==> src/rtl/sync_fifo_param.sv <==
// Single-clock parameterised FIFO with registered status flags and error pulses.
// Define SYNC_FIFO_FWFT_EN for first-word-fall-through output; standard registered read otherwise.
module sync_fifo_param #(
    parameter int WIDTH = 8,
    parameter int DEPTH = 16,
    parameter int AF_TH = DEPTH - 2,
    parameter int AE_TH = 2
) (
    input  logic                       clk,
    input  logic                       rst,
    input  logic                       wr_en,
    input  logic                       rd_en,
    input  logic [WIDTH-1:0]           data_in,
    output logic [WIDTH-1:0]           data_out,
    output logic                       empty,
    output logic                       full,
    output logic                       almost_full,
    output logic                       almost_empty,
    output logic [$clog2(DEPTH):0]     count,
    output logic                       overflow,
    output logic                       underflow
);

    localparam int AW = $clog2(DEPTH);
    localparam int CW = AW + 1;
    localparam logic [CW-1:0] DEPTH_C = CW'(DEPTH);
    localparam logic [CW-1:0] AF_C    = CW'(AF_TH);
    localparam logic [CW-1:0] AE_C    = CW'(AE_TH);

    logic [WIDTH-1:0] mem_q [DEPTH];

    logic [AW-1:0]    wr_ptr_q, wr_ptr_d;
    logic [AW-1:0]    rd_ptr_q, rd_ptr_d;
    logic [CW-1:0]    count_q, count_d;
    logic             empty_q, full_q, af_q, ae_q;
    logic             ovf_q, ovf_d, udf_q, udf_d;
    logic [WIDTH-1:0] data_out_q, data_out_d;
    logic             wr_acc, rd_acc;

    // A write into a full FIFO still succeeds when a read frees a slot on the same edge.
    always_comb begin
        wr_acc   = wr_en && (!full_q || rd_en);
        rd_acc   = rd_en && !empty_q;
        ovf_d    = wr_en && full_q && !rd_en;
        udf_d    = rd_en && empty_q;
        wr_ptr_d = wr_acc ? wr_ptr_q + AW'(1) : wr_ptr_q;
        rd_ptr_d = rd_acc ? rd_ptr_q + AW'(1) : rd_ptr_q;
        count_d  = count_q + {{(CW-1){1'b0}}, wr_acc} - {{(CW-1){1'b0}}, rd_acc};
    end

    always_comb begin
        data_out_d = data_out_q;
`ifdef SYNC_FIFO_FWFT_EN
        // Present the post-edge head; bypass data_in when the head is the word being written now.
        if (count_d != '0) begin
            data_out_d = (wr_acc && (rd_ptr_d == wr_ptr_q)) ? data_in : mem_q[rd_ptr_d];
        end
`else
        if (rd_acc) begin
            data_out_d = mem_q[rd_ptr_q];
        end
`endif
    end

    always_ff @(posedge clk) begin
        if (!rst && wr_acc) begin
            mem_q[wr_ptr_q] <= data_in;
        end
    end

    always_ff @(posedge clk) begin
        if (rst) begin
            wr_ptr_q   <= '0;
            rd_ptr_q   <= '0;
            count_q    <= '0;
            empty_q    <= 1'b1;
            full_q     <= 1'b0;
            af_q       <= 1'b0;
            ae_q       <= 1'b1;
            ovf_q      <= 1'b0;
            udf_q      <= 1'b0;
            data_out_q <= '0;
        end else begin
            wr_ptr_q   <= wr_ptr_d;
            rd_ptr_q   <= rd_ptr_d;
            count_q    <= count_d;
            empty_q    <= (count_d == '0);
            full_q     <= (count_d == DEPTH_C);
            af_q       <= (count_d >= AF_C);
            ae_q       <= (count_d <= AE_C);
            ovf_q      <= ovf_d;
            udf_q      <= udf_d;
            data_out_q <= data_out_d;
        end
    end

    assign data_out     = data_out_q;
    assign empty        = empty_q;
    assign full         = full_q;
    assign almost_full  = af_q;
    assign almost_empty = ae_q;
    assign count        = count_q;
    assign overflow     = ovf_q;
    assign underflow    = udf_q;

endmodule

==> config.mk <==
export PLATFORM = asap7
export DESIGN_NAME = sync_fifo_param
export DESIGN_NICKNAME = d
export VERILOG_FILES = /design/src/rtl/sync_fifo_param.sv
export SDC_FILE = /design/constraint.sdc
export NUM_CORES = 1
export LEC_CHECK = 0
export BUFFER_PORTS_ARGS = -buffer_cell BUFx2_ASAP7_75t_R
export CORE_ASPECT_RATIO = 0.7
export CORE_MARGIN = 1
export CORE_UTILIZATION = 41
export CORNER = WC
export CTS_BUF_LIST = BUFx8_ASAP7_75t_R BUFx16f_ASAP7_75t_R
export CTS_CLUSTER_SIZE = 40
export DETAILED_ROUTE_END_ITERATION = 16
export REMOVE_ABC_BUFFERS = 1
export SLEW_MARGIN = 40
export SYNTH_ARGS = -nofsm -noshare
export SYNTH_HDL_FRONTEND = slang
export SYNTH_SLANG_ARGS = --single-unit
export TNS_END_PERCENT = 10
==> constraint.sdc <==
# times in ps, capacitances in fF
create_clock -name clk -period 700 [get_ports clk]
set_input_delay 70 -clock clk [delete_from_list [all_inputs] [get_ports clk]]
set_output_delay 70 -clock clk [all_outputs]
set_load 0.5 [all_outputs]
==> results of run 1 <==
==> flip-flops by register name, indices dropped and copies added, names as in the netlist <==
| signal | cells |
|---|---|
| data_out | 8 |
| mem_q | 128 |
| count | 5 |
| overflow | 1 |
| empty | 1 |
| full | 1 |
| almost_empty | 1 |
| almost_full | 1 |
| underflow | 1 |
| wr_ptr_q | 4 |
| rd_ptr_q | 4 |
==> kinds of logic after synthesis <==
| logic type | Yosys count |
|---|---|
| AND/OR/NAND/NOR | 271 |
| AO/OA/AOI/OAI | 235 |
| buffers and inverters | 126 |
| adder cells (fa/ha/maj) | 1 |
| flip-flops | 155 |
| XOR/XNOR | 7 |
==> synth_stat cells, drive strengths merged <==
cell type  instances
AND5               4
FA                 1
NAND2             49
NOR2             107
AO32               1
AO221              8
DFFHQN           155
AND4               1
AO21             155
AND3              36
XNOR2              7
OR2                3
AO31               1
NAND3              1
OA211             42
OAI21              2
AND2              48
OR3               22
AOI221            16
OAI22              1
BUF               65
INV               61
OA21               9
==> worst min path at each step <==
stage,startpoint,to,slack [ps],depth (start not counted)
6_report,rst,almost_full,5,2
5_1_grt,rst,almost_full,2,2
4_1_cts,rst,almost_full,2,2
3_5_place_dp,mem_q[15][1],mem_q[15][1],96,2
3_3_place_gp,mem_q[11][4],mem_q[11][4],96,2
2_1_floorplan,rst,almost_full,62,1
==> through the flow <==
step,cell area (sq um),setup slack [ps],instances,util (%)
floorplan,97.82,-375.4,730,-
global placement,103.5,142.3,865,41.02
detailed placement,104.9,134.7,879,41.60
CTS,112.5,149.3,911,44.60
global route,112.5,133.2,911,44.60
finish,112.5,143.8,911,44.60
==> critical path, delay by kind of cell, from the launching register on <==
kind / cells / cell delay, ps
AO/OA/AOI/OAI: 4 / 170
XOR/XNOR: 1 / 65
adder cells (fa/ha/maj): 1 / 55
flip-flops: 1 / 89
AND/OR/NAND/NOR: 3 / 172
==> per-layer routing <==
layer / global-route usage [%] / up-vias / routed length, um
M1: - / 2681 / -
M2: 20.80 / 3830 / 987
M3: 14.96 / 328 / 968
M4: 2.522 / 35 / 152
M5: 1.566 / 2 / 27
M6: 0 / 0 / 5
M7: 0 / - / 0
==> cell type report <==
| type | count | area [sq um] |
|---|---|---|
| fill | 1170 | 139.7 |
| multi-input combinational | 514 | 49.95 |
| sequential | 155 | 45.23 |
| clock buffer | 23 | 6.940 |
| timing repair buffer | 52 | 4.272 |
| tap | 98 | 2.858 |
| inverter | 61 | 2.683 |
| clock inverter | 8 | 0.5395 |
==> power groups by stage <==
stage	clock (mW)	combinational, mW	sequential, mW
after detailed placement	0	0.145	0.290
final	0.257	0.145	0.284
after global routing	0.267	0.153	0.286
after global placement	0	0.140	0.290
after CTS	0.260	0.146	0.284
after floorplan	0	0.112	0.293
==> results.yml, run 1 <==
status:
  status: "completed"
sta:
  slew_viols_final: 0
  timing.fmax_ghz: 1.798
  grt_setup_unrepaired: "no"
  setup-tns-final_ps: 0
  tightestPinTransition_ps: 181.0
  timing.hold.ws_ps: 4.958
  finalHoldViolations: 0
  setup_violations: 0
  period_minus_slack_ps: 556.2
  period_share_pct: 79.45
  maximum_clock_skew_at_final_layout_ps: 13.32
  slew-limit-headroom_pct: 43.45
pwr:
  total_leakage_power_nw: 1432
  seq_power_share_pct: 41.3
  power_per_cell_area_nw_per_um2: 6107
  cell_internal_power_mw: 0.5100
  p_clk_share_pct: 37.5
  vdd_ir_drop_max_v: 0.002003
  switching_share_pct: 25.53
  comb_power_share_pct: 21.2
  power.switching_mw: 0.1753
  power_mw: 0.6868
clocking:
  cts_setup_buffers: 0
  cts_num_sinks: 155
  cts.path.max_buffers: 2
  clkSlewWorstSetupHoldPaths_ps: 18
  clkLatencyLatePin_ps: 118
  postCtsResizedCells: 0
  cts_root_buffer: "BUFx8_ASAP7_75t_R"
  cts-buffers-inserted: 17
  h-tree-depth: 4
  hold_buffer_count_at_cts: 1
  tritoncts: "built"
hold_path:
  min-delay-path-class: "in -> reg"
yosys:
  synth-seq-area-share_pct: 43.21
  synthDominantAreaCellType: "DFFHQNx1_ASAP7_75t_R"
  synth_top_area_share_pct: 43.21
  ys.warnings.count: 1
  synth-compound-area-share_pct: 23.46
  main_combinational_cell_family_by_area_after_synthesis: "compound AO/OA/AOI/OAI gates"
  synth_xor_xnor_area_share_pct: 1.073
  fraction_of_the_mapped_netlist_area_in_adder_cells_pct: 0.1951
  synth.area.top_cells: "DFFHQNx1_ASAP7_75t_R (43%), AO21x1_ASAP7_75t_R (13%), NOR2x1_ASAP7_75t_R (8.9%), OA211x2_ASAP7_75t_R (4.7%), NAND2x1_ASAP7_75t_R (4.1%)"
  post_synth_instance_area_sq_um: 104.6
  synth_cell_type_count: 29
  syn_avg_cell_area_sq_um: 0.1316
  syn_inst: 795
  yosys_register_bits: 155
  simple_gate_area_share_of_the_yosys_netlist_pct: 23.03
drt:
  drc_errors_left: 0
  antenna_left: 0
  initial_drc_count: 141
  drt-wirelength-per-cell_um: 2.350
  wl_um: 2141
  via_per_inst: 7.548
  routed-via-count: 6876
  drt_pre_antenna_iters: 4
floorplanning:
  core_footprint_sq_um: 252.2
  fp.dieH_um: 15.36
  effective_utilization_at_floorplan_pct: 41.48
  floorplan.die_area_sq_um: 324.0
  die_width_um: 21.09
  io_pins: 31
  rows: 49
setup_path:
  worst_path_largest_cell_delay_ps: 89
  cp_launch_point: "empty"
  wp_data_required_ps: 809
  timing.critical_path.arrival_ps: 665
  worstSetupStartpointType: "flop"
  regToRegSetupSlack_ps: 144
  reg2reg_depth: 9
  critical_path.cell_chain: "AND2x2 -> NOR2x1 -> OA21x2 -> FAx1 -> AND4x1 -> AO21x1 -> XNOR2x2 -> OA211x2 -> AO21x1"
  worstSetupEndpoint: "almost_empty"
  crit_path_top_delay_cell: "DFFHQNx1_ASAP7_75t_R"
  r2r_start: "empty"
  endpoint_of_the_lowest_slack_register_to_register_path: "almost_empty"
  crit_path_end_kind: "flop"
  crit_path_max_fanout: 13
  timing.critical_path.mode_cell: "AO21x1_ASAP7_75t_R"
  timing_worst_setup_path_type: "reg -> reg"
finish:
  synthToLayoutAreaGrowth_pct: 7.527
  final_common_cell: "AO21x1_ASAP7_75t_R"
  layout.cells.most_common_list: "AO21x1_ASAP7_75t_R (155), DFFHQNx1_ASAP7_75t_R (154), NOR2x1_ASAP7_75t_R (107), INVx1_ASAP7_75t_R (60), NAND2x1_ASAP7_75t_R (49)"
  layout-drive-gt1-share_pct: 24.11
  design.final.nets: 814
  insertedDiodeCount: 0
grt:
  grt_overflow_total: 0
  grt_max_degree: 55
  number_of_global_route_vias_before_repair: 5997
  grt_pass1_wl_um: 3262
  grt.total_usage_pct: 8.180
placement:
  placement.io_buffers: 30
  hpwl_um: 1427
  routabilityCongestion: 0.5525
flow_run:
  cap_violations: 0
Power figures use the tool's default switching activity.
==> run 2: changes to the inputs <==
--- a/config.mk
+++ b/config.mk
@@ -5,6 +5,7 @@
 export SDC_FILE = /design/constraint.sdc
 export NUM_CORES = 1
 export LEC_CHECK = 0
+export ABC_AREA = 1
 export BUFFER_PORTS_ARGS = -buffer_cell BUFx2_ASAP7_75t_R
 export CORE_ASPECT_RATIO = 0.7
 export CORE_MARGIN = 1
==> constraint.sdc (replaced) <==
# times in ps, capacitances in fF
create_clock -name clk -period 490 [get_ports clk]
set_input_delay 49 -clock clk [delete_from_list [all_inputs] [get_ports clk]]
set_output_delay 49 -clock clk [all_outputs]
set_load 0.5 [all_outputs]
==> results.yml, run 2 <==
status:
  status: "completed"
finish:
  register_with_the_most_flip_flops: "mem_q"
  layout.cells.most_common_list: "DFFHQNx1_ASAP7_75t_R (154), OAI21x1_ASAP7_75t_R (151), NAND2x1_ASAP7_75t_R (141), NOR2x1_ASAP7_75t_R (59), AOI21x1_ASAP7_75t_R (55)"
  largest_register_ff_count: 128
  stdcell_count: 969
  final_common_cell: "DFFHQNx1_ASAP7_75t_R"
  insertedDiodeCount: 0
  layout-drive-gt1-share_pct: 19.26
  n_fill_cell: 1376
  design.final.nets: 868
  synthToLayoutAreaGrowth_pct: 5.044
drt:
  dr.max_layer_used: "M5"
  antenna_left: 0
  drt_pre_antenna_iters: 2
  wl_um: 2176
  wl_m3_um: 950
  routedLengthm2_um: 1064
  via_per_inst: 7.295
  routed_length_on_m4_um: 119
  initial_drc_count: 95
  drc_errors_left: 0
  drt-wirelength-per-cell_um: 2.246
  routed-via-count: 7069
setup_path:
  timing_worst_setup_path_type: "reg -> reg"
  crit_path_max_fanout: 3
  worst_path_largest_cell_delay_ps: 87
  crit_path_end_kind: "flop"
  wp_data_required_ps: 585
  critical_path.cell_chain: "INVx1 -> AOI21x1 -> NAND2x1 -> AOI21x1 -> FAx1 -> INVx1 -> AND3x1 -> NOR2x1 -> INVx1 -> AOI21x1 -> AND2x2 -> INVx2 -> NOR2x1"
  cp_launch_point: "full"
  worstSetupStartpointType: "flop"
  crit_path_top_delay_cell: "DFFHQNx1_ASAP7_75t_R"
  timing.critical_path.arrival_ps: 569
  r2r_start: "full"
yosys:
  synth_cell_type_count: 26
  asyncSetResetFlopFracSynth_pct: 0
  synth-seq-area-share_pct: 39.48
  syn_avg_cell_area_sq_um: 0.1363
  post_synth_instance_area_sq_um: 114.5
  syn_inst: 840
  ys.warnings.count: 1
  synth_top_area_share_pct: 39.48
  synth-main-ff-cell: "DFFHQNx1_ASAP7_75t_R"
  synth.cells.most_frequent: "DFFHQNx1_ASAP7_75t_R (155), OAI21x1_ASAP7_75t_R (151), NAND2x1_ASAP7_75t_R (141)"
  synthDominantAreaCellType: "DFFHQNx1_ASAP7_75t_R"
  yosys_register_bits: 155
  synth.area.top_cells: "DFFHQNx1_ASAP7_75t_R (39%), OAI21x1_ASAP7_75t_R (15%), NAND2x1_ASAP7_75t_R (11%), AOI21x1_ASAP7_75t_R (5.6%), NOR2x1_ASAP7_75t_R (4.6%)"
  yosysMostFrequentCell: "DFFHQNx1_ASAP7_75t_R"
sta:
  maximum_clock_skew_at_final_layout_ps: 10.18
  timing.fmax_ghz: 2.111
  period_share_pct: 96.66
  timing.hold.ws_ps: 11.30
  tightestPinTransition_ps: 168.8
  grt_setup_unrepaired: "no"
  setup-tns-final_ps: 0
  setup_violations: 0
  finalHoldViolations: 0
  slew_viols_final: 0
  slew-limit-headroom_pct: 47.26
  period_minus_slack_ps: 473.6
hold_path:
  min_from: "rst"
  min-delay-path-class: "in -> reg"
clocking:
  cts.path.max_buffers: 2
  h-tree-depth: 4
  cts-buffers-inserted: 17
  cts_num_sinks: 155
  clkLatencyLatePin_ps: 115
  cts_root_buffer: "BUFx8_ASAP7_75t_R"
  clkSlewWorstSetupHoldPaths_ps: 19
  tritoncts: "built"
floorplanning:
  effective_utilization_at_floorplan_pct: 41.72
  io_pins: 31
  floorplan.die_area_sq_um: 351.1
  rows: 51
  fp.dieH_um: 15.98
  die_width_um: 21.97
  core_footprint_sq_um: 274.4
flow_run:
  cap_violations: 0
placement:
  dpl.cell_count: 931
  hpwl_um: 1453
  placement.io_buffers: 30
  routabilityCongestion: 0.5405
pwr:
  total_leakage_power_nw: 1531
  vdd_ir_drop_max_v: 0.003976
  power_mw: 0.9740
  power_per_cell_area_nw_per_um2: 8100
grt:
  grt.total_usage_pct: 7.736
  number_of_global_route_vias_before_repair: 6184
  grt_overflow_total: 0
  grt_pass1_wl_um: 3355
  grt_max_degree: 27
-- run 2: stage by stage --
step | setup WS (ps) | cell area (sq um) | utilization [%]
2_1_floorplan | -375.5 | 103.9 | -
3_3_place_gp | 12.46 | 112.7 | 41.08
3_5_place_dp | 8.364 | 112.7 | 41.08
4_1_cts | 13.14 | 120.1 | 43.77
5_1_grt | 2.155 | 120.3 | 43.83
6_report | 16.37 | 120.3 | 43.83
-- run 2: kinds of logic after synthesis --
kind of cell,count (synthesis),share of synthesized area (%)
fa+ha+maj,1,0.1783
compound gates,296,28.37
buf+inv,119,10.84
flops,155,39.48
simple gates,265,20.57
xor+xnor,4,0.5604
-- run 2: repair_timing --
| item | CTS | global route |
|---|---|---|
| endpoints found under the hold margin | 3 | 0 |
| hold buffers | 6 | 0 |
| resized for setup | 0 | 2 |
| setup buffers | 0 | 1 |
| setup endpoints to repair | 0 | 2 |
-- run 2: cell type report --
type / instances / area (sq um) / share of cell area (%)
Clock buffer: 23 / 6.503 / 5.407
Tap cell: 102 / 2.974 / 2.473
Inverter: 39 / 1.823 / 1.516
Multi-Input combinational cell: 566 / 56.93 / 47.34
Sequential cell: 155 / 45.23 / 37.61
Timing Repair Buffer: 76 / 6.328 / 5.262
Clock inverter: 8 / 0.4666 / 0.3880
-- run 2: worst max-delay path, delay by kind of cell (launching register included) --
| family | cells | cell delay [ps] |
|---|---|---|
| AND/OR/NAND/NOR | 5 | 137 |
| buffers and inverters | 4 | 94 |
| adder cells (fa/ha/maj) | 1 | 65 |
| AO/OA/AOI/OAI | 3 | 71 |
| flip-flops | 1 | 87 |
-- run 2: report_power, final --
group	switching, mW	internal, mW	leakage, nW
Combinational	0.122	0.102	889
Sequential	0.0332	0.370	496
Clock	0.123	0.223	146
Total	0.278	0.695	1530
-- run 2: worst paths after layout --
path                       end  slack (ps)  cells after the start
setup / recovery          full          16                     13
hold / removal     wr_ptr_q[2]          11                      4
hold reg to reg   mem_q[12][5]          75                      1
setup reg to reg          full          16                     13
-- run 2: routing by layer --
layer	GRT usage (%)	vias up
M7	0	-
M4	1.879	45
M2	20.69	3985
M3	13.51	245
M6	0	0
M1	-	2794
M5	1.924	0
==> run 3: changes to the inputs <==
--- a/config.mk
+++ b/config.mk
@@ -14,6 +14,7 @@
 export CTS_BUF_LIST = BUFx8_ASAP7_75t_R BUFx16f_ASAP7_75t_R
 export CTS_CLUSTER_SIZE = 40
 export DETAILED_ROUTE_END_ITERATION = 16
+export PLACE_DENSITY = 0.69
 export REMOVE_ABC_BUFFERS = 1
 export SLEW_MARGIN = 40
 export SYNTH_ARGS = -nofsm -noshare
==> results.yml, run 3 (synthesis gave the netlist of run 2 again) <==
pwr:
  power_per_cell_area_nw_per_um2: 8300
  total_leakage_power_nw: 1547
  power_mw: 1.007
  vdd_ir_drop_max_v: 0.004001
finish:
  layout-drive-gt1-share_pct: 19.98
  design.final.nets: 871
  register_with_the_most_flip_flops: "mem_q"
  area.sequential_sq_um: 45.23
  synthToLayoutAreaGrowth_pct: 5.986
  insertedDiodeCount: 0
  stdcell_count: 973
  n_fill_cell: 1331
  area_taken_by_multi_input_logic_gates_sq_um: 56.99
  largest_register_ff_count: 128
  final_common_cell: "DFFHQNx1_ASAP7_75t_R"
  layout.cells.most_common_list: "DFFHQNx1_ASAP7_75t_R (154), OAI21x1_ASAP7_75t_R (151), NAND2x1_ASAP7_75t_R (140), NOR2x1_ASAP7_75t_R (60), AOI21x1_ASAP7_75t_R (55)"
drt:
  drc_errors_left: 0
  drt_pre_antenna_iters: 4
  initial_drc_count: 129
  routed-via-count: 7075
  drt-wirelength-per-cell_um: 2.169
  wl_um: 2110
  antenna_left: 0
  via_per_inst: 7.271
setup_path:
  wp_data_required_ps: 592
  worst_path_largest_cell_delay_ps: 93
  crit_path_max_fanout: 3
  worstSetupStartpointType: "flop"
  timing_worst_setup_path_type: "reg -> reg"
  regToRegSetupSlack_ps: 23
  timing.critical_path.arrival_ps: 569
  crit_path_top_delay_cell: "DFFHQNx1_ASAP7_75t_R"
  critical_path.cell_chain: "NAND2x2 -> BUFx3 -> NAND2x2 -> AOI21x1 -> FAx1 -> INVx1 -> AND3x1 -> NOR2x1 -> NAND2x1 -> BUFx3 -> AOI21x1 -> NAND2x1 -> NOR2x1"
  crit_path_end_kind: "flop"
floorplanning:
  rows: 51
  fp.dieH_um: 15.98
  io_pins: 31
  die_width_um: 21.97
  core_footprint_sq_um: 274.4
  floorplan.die_area_sq_um: 351.1
  effective_utilization_at_floorplan_pct: 41.72
grt:
  grt_max_degree: 41
  grt.total_usage_pct: 7.479
  number_of_global_route_vias_before_repair: 6378
  grt_overflow_total: 0
  grt_pass1_wl_um: 3336
sta:
  finalHoldViolations: 0
  finalWorstSetupSlack_ps: 22.59
  timing.fmax_ghz: 2.139
  period_minus_slack_ps: 467.4
  slew_viols_final: 0
  period_share_pct: 95.39
  slew-limit-headroom_pct: 46.92
  maximum_clock_skew_at_final_layout_ps: 10.27
  tightestPinTransition_ps: 169.9
  setup_violations: 0
clocking:
  clkLatencyLatePin_ps: 115
  cts.path.max_buffers: 2
  tritoncts: "built"
  h-tree-depth: 4
  clkSlewWorstSetupHoldPaths_ps: 21
  cts-buffers-inserted: 17
  cts_num_sinks: 155
  cts_root_buffer: "BUFx8_ASAP7_75t_R"
status:
  status: "completed"
placement:
  placement.setup.worst_slack_ps: 4.320
  dpl.cell_count: 931
  hpwl_um: 1412
  routabilityCongestion: 0.5428
  placement.io_buffers: 30
flow_run:
  cap_violations: 0
hold_path:
  min-delay-path-class: "in -> reg"
==> run 3: worst paths after layout <==
check	startpoint	to	depth (start not counted)
min	rd_en	underflow	3
max reg2reg	empty	almost_empty	13
min reg2reg	mem_q[12][4]	mem_q[12][4]	1
max	empty	almost_empty	13
==> run 3: final cells by class <==
| type | instances | area share, % |
|---|---|---|
| clock buffer | 22 | 5.576 |
| clock inverter | 10 | 0.8411 |
| inverter | 39 | 1.526 |
| multi-input combinational | 566 | 46.97 |
| sequential | 155 | 37.27 |
| tap | 102 | 2.451 |
| timing repair buffer | 79 | 5.359 |
==> run 3: where the power goes <==
part / switching (mW) / leakage (nW) / internal, mW
registers: 0.0329 / 496 / 0.370
clock network: 0.134 / 161 / 0.238
logic: 0.124 / 890 / 0.107
==> run 3: per-stage QoR <==
stage / setup TNS (ps) / area [sq um] / util, % / hold slack (ps)
after floorplan: -3713 / 103.9 / - / 44.31
after global placement: 0 / 112.6 / 41.04 / 75.34
after detailed placement: 0 / 112.6 / 41.04 / 75.84
after CTS: 0 / 120.7 / 43.99 / 1.749
after global routing: -0.9123 / 121.3 / 44.22 / 0.3390
final: 0 / 121.3 / 44.22 / 3.862
==> run 3: critical path, delay by kind of cell, from the launching register on <==
family / cells / cell delay, ps
AO/OA/AOI/OAI: 2 / 44
adder cells (fa/ha/maj): 1 / 53
buffers and inverters: 3 / 87
flip-flops: 1 / 93
AND/OR/NAND/NOR: 7 / 179
==> run 3: layer usage <==
metal	global-route usage (%)	vias up	wire length, um
M1	-	2801	-
M6	0	0	0
M2	19.91	3931	965
M3	13.30	310	945
M7	0	-	0
M5	1.432	0	33
M4	2.011	33	166
==> run 3: timing repair <==
| action | in CTS | in global routing |
|---|---|---|
| resized for setup | 0 | 6 |
| hold endpoints to repair | 2 | 0 |
| hold buffers | 4 | 0 |
| setup buffers | 0 | 6 |
| setup endpoints to repair | 0 | 3 |
